`src/rtl/fault_mon_pkg.sv`:
```
// Shared types and helpers for the multi-channel fault monitor.
// Optional feature macro: FAULT_MON_CLR_EN (adds per-channel clr).
package fault_mon_pkg;

    typedef enum logic [1:0] {
        NORM  = 2'd0,
        WARN  = 2'd1,
        FAULT = 2'd2,
        SHDN  = 2'd3
    } state_t;

    localparam int CAUSE_OV = 2;
    localparam int CAUSE_UV = 1;
    localparam int CAUSE_OC = 0;

    // Maps fp32 onto an unsigned key with the same ordering; -0 folds to +0.
    function automatic logic [31:0] fp32_key(input logic [31:0] x);
        logic [31:0] v;
        v = (x == 32'h8000_0000) ? 32'h0 : x;
        return v[31] ? ~v : (v | 32'h8000_0000);
    endfunction

    function automatic logic fp32_is_nan(input logic [31:0] x);
        return (x[30:23] == 8'hFF) && (x[22:0] != 23'h0);
    endfunction

endpackage

```
`src/rtl/fault_mon_chan.sv`:
```
// One monitored channel: fp32 compares, escalation FSM, counter, cause.
// Ports: clk, rstn, volt/current samples, ov/uv/oc thresholds,
// clr (only with FAULT_MON_CLR_EN), warning/fault/shutdown, cause.
module fault_mon_chan
    import fault_mon_pkg::*;
#(
    parameter int FAULT_CNT = 3,
    parameter int SHDN_DLY  = 2
) (
    input  logic        clk,
    input  logic        rstn,
    input  logic [31:0] volt,
    input  logic [31:0] current,
    input  logic [31:0] ov_thr,
    input  logic [31:0] uv_thr,
    input  logic [31:0] oc_thr,
`ifdef FAULT_MON_CLR_EN
    input  logic        clr,
`endif
    output logic        warning,
    output logic        fault,
    output logic        shutdown,
    output logic [2:0]  cause
);

    localparam int CW = $clog2(FAULT_CNT + SHDN_DLY + 1);
    localparam logic [CW-1:0] CNT_F = CW'(FAULT_CNT);
    localparam logic [CW-1:0] CNT_S = CW'(FAULT_CNT + SHDN_DLY);

    state_t        state, state_n;
    logic [CW-1:0] cnt, cnt_n, cnt_inc;
    logic [2:0]    cause_n, smp;
    logic          nan_v, abn;

    always_comb begin
        nan_v         = fp32_is_nan(volt);
        smp           = 3'b000;
        smp[CAUSE_OV] = nan_v | (fp32_key(volt) > fp32_key(ov_thr));
        smp[CAUSE_UV] = nan_v | (fp32_key(volt) < fp32_key(uv_thr));
        smp[CAUSE_OC] = fp32_is_nan(current)
                      | (fp32_key(current) > fp32_key(oc_thr));
        abn           = |smp;
        cnt_inc       = (cnt == {CW{1'b1}}) ? cnt : cnt + 1'b1;
    end

    always_comb begin
        state_n = state;
        cnt_n   = cnt;
        cause_n = cause;
        unique case (state)
            NORM: begin
                if (abn) begin
                    cnt_n = CW'(1);
                    if (FAULT_CNT == 1) begin
                        state_n = FAULT;
                        cause_n = smp;
                    end else begin
                        state_n = WARN;
                    end
                end
            end
            WARN: begin
                if (abn) begin
                    cnt_n = cnt_inc;
                    if (cnt_inc >= CNT_F) begin
                        state_n = FAULT;
                        cause_n = smp;
                    end
                end else begin
                    state_n = NORM;
                    cnt_n   = '0;
                end
            end
            FAULT: begin
                // cnt entered at FAULT_CNT, so SHDN lands SHDN_DLY edges later
                cnt_n = cnt_inc;
                if (cnt_inc >= CNT_S) state_n = SHDN;
            end
            SHDN: begin
`ifdef FAULT_MON_CLR_EN
                if (clr && !abn) begin
                    state_n = NORM;
                    cnt_n   = '0;
                    cause_n = 3'b000;
                end
`endif
            end
            default: state_n = NORM;
        endcase
    end

    always_ff @(posedge clk) begin
        if (!rstn) begin
            state    <= NORM;
            cnt      <= '0;
            cause    <= 3'b000;
            warning  <= 1'b0;
            fault    <= 1'b0;
            shutdown <= 1'b0;
        end else begin
            state    <= state_n;
            cnt      <= cnt_n;
            cause    <= cause_n;
            warning  <= (state_n == WARN) || (state_n == FAULT);
            fault    <= (state_n == FAULT) || (state_n == SHDN);
            shutdown <= (state_n == SHDN);
        end
    end

endmodule

```
`src/rtl/fault_monitor_mc.sv`:
```
// NCH independent fp32 volt/current fault monitors with global flags.
// Ports: per-channel packed samples/thresholds, clr (FAULT_MON_CLR_EN),
// per-channel warning/fault/shutdown/cause, registered *_any flags.
module fault_monitor_mc
    import fault_mon_pkg::*;
#(
    parameter int NCH       = 4,
    parameter int FAULT_CNT = 3,
    parameter int SHDN_DLY  = 2
) (
    input  logic              clk,
    input  logic              rstn,
    input  logic [32*NCH-1:0] volt,
    input  logic [32*NCH-1:0] current,
    input  logic [32*NCH-1:0] ov_thr,
    input  logic [32*NCH-1:0] uv_thr,
    input  logic [32*NCH-1:0] oc_thr,
`ifdef FAULT_MON_CLR_EN
    input  logic [NCH-1:0]    clr,
`endif
    output logic [NCH-1:0]    warning,
    output logic [NCH-1:0]    fault,
    output logic [NCH-1:0]    shutdown,
    output logic [3*NCH-1:0]  cause,
    output logic              warning_any,
    output logic              fault_any,
    output logic              shutdown_any
);

    for (genvar i = 0; i < NCH; i++) begin : g_ch
        fault_mon_chan #(
            .FAULT_CNT(FAULT_CNT),
            .SHDN_DLY (SHDN_DLY)
        ) u_chan (
            .clk     (clk),
            .rstn    (rstn),
            .volt    (volt[32*i +: 32]),
            .current (current[32*i +: 32]),
            .ov_thr  (ov_thr[32*i +: 32]),
            .uv_thr  (uv_thr[32*i +: 32]),
            .oc_thr  (oc_thr[32*i +: 32]),
`ifdef FAULT_MON_CLR_EN
            .clr     (clr[i]),
`endif
            .warning (warning[i]),
            .fault   (fault[i]),
            .shutdown(shutdown[i]),
            .cause   (cause[3*i +: 3])
        );
    end

    // Reduced from the registered per-channel outputs, hence one cycle later
    always_ff @(posedge clk) begin
        if (!rstn) begin
            warning_any  <= 1'b0;
            fault_any    <= 1'b0;
            shutdown_any <= 1'b0;
        end else begin
            warning_any  <= |warning;
            fault_any    <= |fault;
            shutdown_any <= |shutdown;
        end
    end

endmodule
```
`config.mk`:
```
export PLATFORM = asap7
export DESIGN_NAME = fault_monitor_mc
export DESIGN_NICKNAME = d
export VERILOG_FILES = /design/src/rtl/fault_mon_pkg.sv /design/src/rtl/fault_mon_chan.sv /design/src/rtl/fault_monitor_mc.sv
export SDC_FILE = /design/constraint.sdc
export NUM_CORES = 1
export LEC_CHECK = 0
export BUFFER_PORTS_ARGS = -buffer_cell BUFx4_ASAP7_75t_R
export CAP_MARGIN = 10
export CORE_ASPECT_RATIO = 1.75
export CORE_MARGIN = 2
export CORE_UTILIZATION = 35
export CORNER = BC
export CTS_CLUSTER_DIAMETER = 25
export DETAILED_ROUTE_END_ITERATION = 10
export SLEW_MARGIN = 20
export SYNTH_ARGS = -nofsm -noshare
export SYNTH_HDL_FRONTEND = slang
export SYNTH_SLANG_ARGS = --single-unit
```
`constraint.sdc`:
```
# times in ps, capacitances in fF
create_clock -name clk -period 760 [get_ports clk]
set_input_delay 76 -clock clk [delete_from_list [all_inputs] [get_ports clk]]
set_output_delay 76 -clock clk [all_outputs]
set_load 5 [all_outputs]
```
==> flow_summary.yaml, run 1 <==
run_status:
  status: "finished, final reports clean"
setup_path:
  startpoint_type: "input pin"
  critical_path_class: "in2reg"
  required_ps: 784
  crit_fanout: 22
  crit_arrival_ps: 594
  end_kind: "flip-flop"
logic_synthesis:
  ys.flop_type: "DFFHQNx1"
  ys_async_sr_fraction: 0
  syn_area_um2: 370
  yosysUniqueCellTypes: 44
  yosys_register_bits: 43
  ys.warnings.count: 1
  seq_area_frac_synth: 0.0339
  syn_avg_cell_area_um2: 0.117
  synth_fp_nets: 3798
  synthCells: 3156
floorplanning:
  core_area_um2: 1050
  start_util: 0.354
  dieArea_um2: 1340
  die_w_um: 28.6
  rows: 158
  dieHeight_um: 47.0
  ioPinCount: 669
cts:
  clkSinkCount: 43
  cts_root_buf: "BUFx16f"
  cts.clk_slew.worst_paths_ps: 9
  clock_latency_ps: 35
  cts_buffers: 5
  postCtsHoldBufs: 0
  cts_setup_buffers: 0
  cts_tree: "built"
  cts_max_level: 2
  cts_buffer_depth: 2
  cts_resized: 0
layout:
  area_growth_pct: 17.7
  fill_cells: 5435
  layout.cells.most_common: "BUFx4"
  drive_gt1_frac: 0.558
  antenna_cells: 0
  multiInputGateArea_um2: 334
  fin_area_um2: 436
  regArea_um2: 12.5
  layout_common_cells: "668 x BUFx4, 635 x XNOR2x2, 217 x INVx1, 188 x AO21x1, 146 x OR4x1"
  nNetsFinal: 4289
pwr:
  power.static_leakage_nw: 312
  clkPwrFrac: 0.097
  seq_power_share: 0.085
  swShare: 0.387
  p_comb_frac: 0.817
  p_switching_mw: 0.498
  p_per_area_nw_per_um2: 2950
  vdd_drop_max_mv: 2.12
  p_int_mw: 0.787
sta:
  worstMarginPinSlew_ps: 185
  fmax_mhz: 1760
  fin_tns_setup_ps: 0
  relSlewSlack: 0.421
  drv_slew: 0
  setup_viol: 0
  layout_min_cycle_time_ps: 570
  setup_ws_ps: 190
  hold_violations: 0
  skew_ps: 3.06
  rsz0062_at_grt: "false"
  final.period_utilization: 0.750
grt:
  grt_pass1_wl_um: 18700
  grt_pass1_vias: 30000
  grtUsageTotal: 0.113
  grt.overflow.total: 0
  grt_max_degree: 45
route:
  drtAntennaViolNets: 0
  drtIter0Drc: 653
  first_pass_iters: 5
  wl_per_cell_um: 3.40
  viasPerCell: 8.26
  routed_wl_um: 13500
  via_count: 32700
  drc: 0
worst_hold_path:
  hold_class: "reg2reg"
place:
  post_dp_cell_area_um2: 434
  io_buffers: 668
  pre_cts_slack_ps: 156
  hpwl_um: 12000
  place_congestion: 0.650
run:
  maxCapViolCount: 0
worst paths after layout:
check / from / endpoint / slack [ps] / cells past startpoint
min: g_ch[0].u_chan.cause[2] / g_ch[0].u_chan.cause[2] / 41 / 1
max reg2reg: g_ch[0].u_chan.state[1] / g_ch[0].u_chan.cnt[0] / 582 / 4
max: volt[127] / g_ch[3].u_chan.cause[2] / 190 / 15
min reg2reg: g_ch[0].u_chan.cause[2] / g_ch[0].u_chan.cause[2] / 41 / 1
area by class of cell:
type                            instances  area share
Multi-Input combinational cell       2708       0.766
Timing Repair Buffer                  672       0.157
Clock buffer                            8     0.00538
Inverter                              217      0.0218
Sequential cell                        43      0.0288
Tap cell                              316      0.0211
sequential cells by signal (all words and copies together), names as in the netlist, 4 cells and up:
signal and cells:
g_ch.u_chan.warning 4, g_ch.u_chan.state 7, g_ch.u_chan.cause 12, g_ch.u_chan.shutdown 4
g_ch.u_chan.cnt 12
metal layers:
layer / wire length (um) / track usage / up-vias
M7: 0 / 0 / -
M6: 0 / 0 / 0
M5: 590 / 0.0289 / 10
M4: 2020 / 0.0706 / 295
M3: 6680 / 0.245 / 1954
M2: 4180 / 0.205 / 18000
M1: - / - / 12500
worst max-delay path, stage by stage:
cell	delay [ps]
BUFx4	23
INVx1	55
OR5x1	83
OAI21x1	55
BUFx3	35
XNOR2x2	35
XOR2x2	25
AND5x1	30
OA211x2	23
NAND2x1	8
OR4x1	23
AO21x1	18
OR3x1	45
NAND2x2	23
OA211x2	23
logic make-up (layout without fill, tap and decap cells):
family | after synthesis | in the layout | synth area share
adders and majority gates | 34 | 34 | 0.0120
buffers and inverters | 405 | 897 | 0.0647
AOI/OAI and AO/OA | 932 | 932 | 0.304
DFF | 43 | 43 | 0.0339
xor gates and xnor gates | 773 | 773 | 0.335
and+or+nand+nor | 969 | 969 | 0.251
per-stage QoR:
step	cells	utilization	power, mW	hold slack [ps]
floorplan	3156	-	0.921	39.1
global placement	3956	0.415	1.16	40.8
detailed placement	3956	0.415	1.16	40.5
CTS	3964	0.417	1.29	41.7
global route	3964	0.417	1.33	43.0
finish	3964	0.417	1.29	41.1
synth_stat cells, drive strengths merged (56+ instances only):
cell type / count / area share
BUF: 188 / 0.039
OA21: 127 / 0.035
NAND2: 111 / 0.026
AND2: 120 / 0.028
AND3: 90 / 0.021
AO22: 82 / 0.029
OA211: 123 / 0.039
AO21: 188 / 0.044
OR4: 147 / 0.041
AOI21: 56 / 0.018
OR2: 72 / 0.017
XOR2: 137 / 0.059
INV: 217 / 0.026
NOR2: 119 / 0.028
OR3: 143 / 0.034
XNOR2: 636 / 0.28
OAI21: 100 / 0.031
AND4: 65 / 0.018
power groups by stage:
| stage | sequential (mW) | clock (mW) | combinational [mW] |
|---|---|---|---|
| after global routing | 0.110 | 0.130 | 1.09 |
| after global placement | 0.112 | 0 | 1.04 |
| after CTS | 0.110 | 0.127 | 1.05 |
| after floorplan | 0.105 | 0 | 0.816 |
| final | 0.110 | 0.125 | 1.05 |
| after detailed placement | 0.112 | 0 | 1.05 |
Power figures use the tool's default switching activity.
==> run 2, diff against run 1 <==
--- a/config.mk
+++ b/config.mk
@@ -5,6 +5,7 @@
 export SDC_FILE = /design/constraint.sdc
 export NUM_CORES = 1
 export LEC_CHECK = 0
+export ABC_AREA = 1
 export BUFFER_PORTS_ARGS = -buffer_cell BUFx4_ASAP7_75t_R
 export CAP_MARGIN = 10
 export CORE_ASPECT_RATIO = 1.75
==> constraint.sdc (replaced) <==
# times in ps, capacitances in fF
create_clock -name clk -period 510 [get_ports clk]
set_input_delay 51 -clock clk [delete_from_list [all_inputs] [get_ports clk]]
set_output_delay 51 -clock clk [all_outputs]
set_load 5 [all_outputs]
==> run 2 against run 1 <==
- die area up 13%
- sequential power up 43%
- clock skew up 0.57 ps
- synthesized cell count up 26%
- clock power up 38%
- final cell count up 27%
- synthesized area up 15%
- power up 77%
- combinational power up 86%
- critical endpoint is now g_ch[2].u_chan.cause[0]
- largest power group unchanged
==> flow_summary.yaml, run 2 <==
run_status:
  status: "finished, final reports clean"
setup_path:
  crit_arrival_ps: 423
  required_ps: 529
  startpoint_type: "input pin"
  crit_fanout: 23
  end_kind: "flip-flop"
  critical_path_class: "in2reg"
grt:
  grtUsageTotal: 0.0916
  grt_pass1_vias: 31100
  grt_pass1_wl_um: 17400
  grt_max_degree: 45
  grt.overflow.total: 0
route:
  wl_per_cell_um: 2.36
  routed_wl_um: 11900
  drtIter0Drc: 293
  via_count: 31900
  viasPerCell: 6.35
  drc: 0
  first_pass_iters: 4
  drtAntennaViolNets: 0
layout:
  top_regs: "g_ch.u_chan.cause (12), g_ch.u_chan.cnt (12), g_ch.u_chan.state (7)"
  multiInputGateArea_um2: 382
  area_growth_pct: 18.3
  drive_gt1_frac: 0.377
  regArea_um2: 12.5
  stdcell_count: 5018
  fin_area_um2: 503
  nNetsFinal: 5233
  layout_common_cells: "919 x NOR2x1, 696 x NAND2x1, 668 x BUFx4, 521 x XOR2x2, 466 x INVx1"
  layout.cells.most_common: "NOR2x1"
  fill_cells: 6572
  antenna_cells: 0
place:
  hpwl_um: 11200
  post_dp_cell_area_um2: 500
  io_buffers: 668
  pre_cts_slack_ps: 72.3
  placed_cells: 5010
  place_congestion: 0.584
floorplanning:
  rows: 170
  core_area_um2: 1200
  dieHeight_um: 50.1
  ioPinCount: 669
  die_w_um: 30.3
  start_util: 0.353
  dieArea_um2: 1520
cts:
  cts_max_level: 2
  cts_buffer_depth: 2
  cts_root_buf: "BUFx16f"
  cts.clk_slew.worst_paths_ps: 8
  cts_resized: 0
  cts_tree: "built"
  clock_latency_ps: 35
  cts_setup_buffers: 0
  cts_buffers: 5
  clkSinkCount: 43
  postCtsHoldBufs: 0
logic_synthesis:
  syn_avg_cell_area_um2: 0.107
  yosys_register_bits: 43
  synthTopCellsByCount: "919 x NOR2x1, 696 x NAND2x1, 521 x XOR2x2, 466 x INVx1, 290 x XNOR2x2"
  ys.flop_type: "DFFHQNx1"
  ys_async_sr_fraction: 0
  synth_area_leaders: "XOR2x2 20%, NOR2x1 19%, NAND2x1 14%, XNOR2x2 11%, OAI21x1 7.2%"
  yosysTopAreaCell: "XOR2x2"
  syn_area_um2: 425
  synth_fp_nets: 4619
  seq_area_frac_synth: 0.0295
  ys.warnings.count: 1
  yosysMostFrequentCell: "NOR2x1"
  synthCells: 3977
  yosysUniqueCellTypes: 40
  synth_top_area_frac: 0.197
pwr:
  seq_power_share: 0.069
  clkPwrFrac: 0.076
  vdd_drop_max_mv: 2.20
  p_per_area_nw_per_um2: 4530
  swShare: 0.475
  p_comb_frac: 0.855
  p_switching_mw: 1.08
  power.static_leakage_nw: 355
  p_int_mw: 1.20
sta:
  setup_ws_ps: 106
  drv_slew: 0
  final.period_utilization: 0.792
  setup_viol: 0
  layout_min_cycle_time_ps: 404
  rsz0062_at_grt: "false"
  fin_hold_ws_ps: 36.6
  fin_tns_setup_ps: 0
  skew_ps: 3.64
  fmax_mhz: 2480
  relSlewSlack: 0.680
  hold_violations: 0
  worstMarginPinSlew_ps: 102
worst_hold_path:
  hold_class: "reg2reg"
run:
  maxCapViolCount: 0
[run 2: logic make-up (layout without fill, tap and decap cells)]
family	count (synthesis)	count (layout)	share of synthesized area
xor gates and xnor gates	828	828	0.313
DFF	43	43	0.0295
and+or+nand+nor	1907	1907	0.415
buffers and inverters	576	1191	0.0714
adders and majority gates	15	15	0.00463
AOI/OAI and AO/OA	608	608	0.166
[run 2: worst paths after layout]
check,from,cells after the start,slack [ps],to
setup / recovery,volt[95],22,106,g_ch[2].u_chan.cause[0]
hold / removal,g_ch[2].u_chan.warning,1,37,warning_any
setup reg to reg,g_ch[1].u_chan.state[1],7,330,g_ch[1].u_chan.cnt[2]
hold reg to reg,g_ch[2].u_chan.warning,1,37,warning_any
[run 2: layout make-up]
| cell class | count | share of cell area |
|---|---|---|
| inverter | 478 | 0.0420 |
| clock buffer | 6 | 0.00406 |
| sequential | 43 | 0.0250 |
| multi-input combinational | 3358 | 0.760 |
| clock inverter | 2 | 0.000290 |
| tap | 426 | 0.0247 |
| timing repair buffer | 705 | 0.144 |
[run 2: critical path, cell delays in order]
cell and delay [ps]:
BUFx4 16, INVx2 7, NOR2x1 9, NAND3x1 8, NOR2x1 12, INVx1 9
OAI21x1 47, BUFx6f 32, NOR2x1 22, OAI21x1 15, NAND2x1 8, NAND2x1 18
NOR2x1 12, NAND2x1 21, NOR2x2 17, NAND2x1 14, NOR2x1 10, AOI21x1 15
NOR2x1 14, AOI21x1 19, NAND3x1 11, AOI21x1 10
[run 2: per-layer routing]
layer / wire length (um) / GRT usage / part of all wire / vias to the layer above
M7: 0 / 0 / 0 / -
M4: 1500 / 0.0543 / 0.13 / 281
M5: 516 / 0.0208 / 0.044 / 8
M6: 0 / 0 / 0 / 8
M1: - / - / - / 13400
M2: 3830 / 0.163 / 0.32 / 16900
M3: 6020 / 0.204 / 0.51 / 1263
[run 2: stage by stage]
step                total power, mW  utilization
floorplan                      1.75            -
global placement               2.11        0.415
detailed placement             2.12        0.415
CTS                            2.29        0.417
global route                   2.37        0.417
finish                         2.28        0.417
[run 2: power groups by stage]
stage,Combinational (mW),Sequential (mW),Clock [mW]
final,1.95,0.157,0.173
after floorplan,1.59,0.157,0
after global routing,2.03,0.157,0.180
after detailed placement,1.96,0.160,0
after global placement,1.95,0.160,0
after CTS,1.96,0.157,0.176
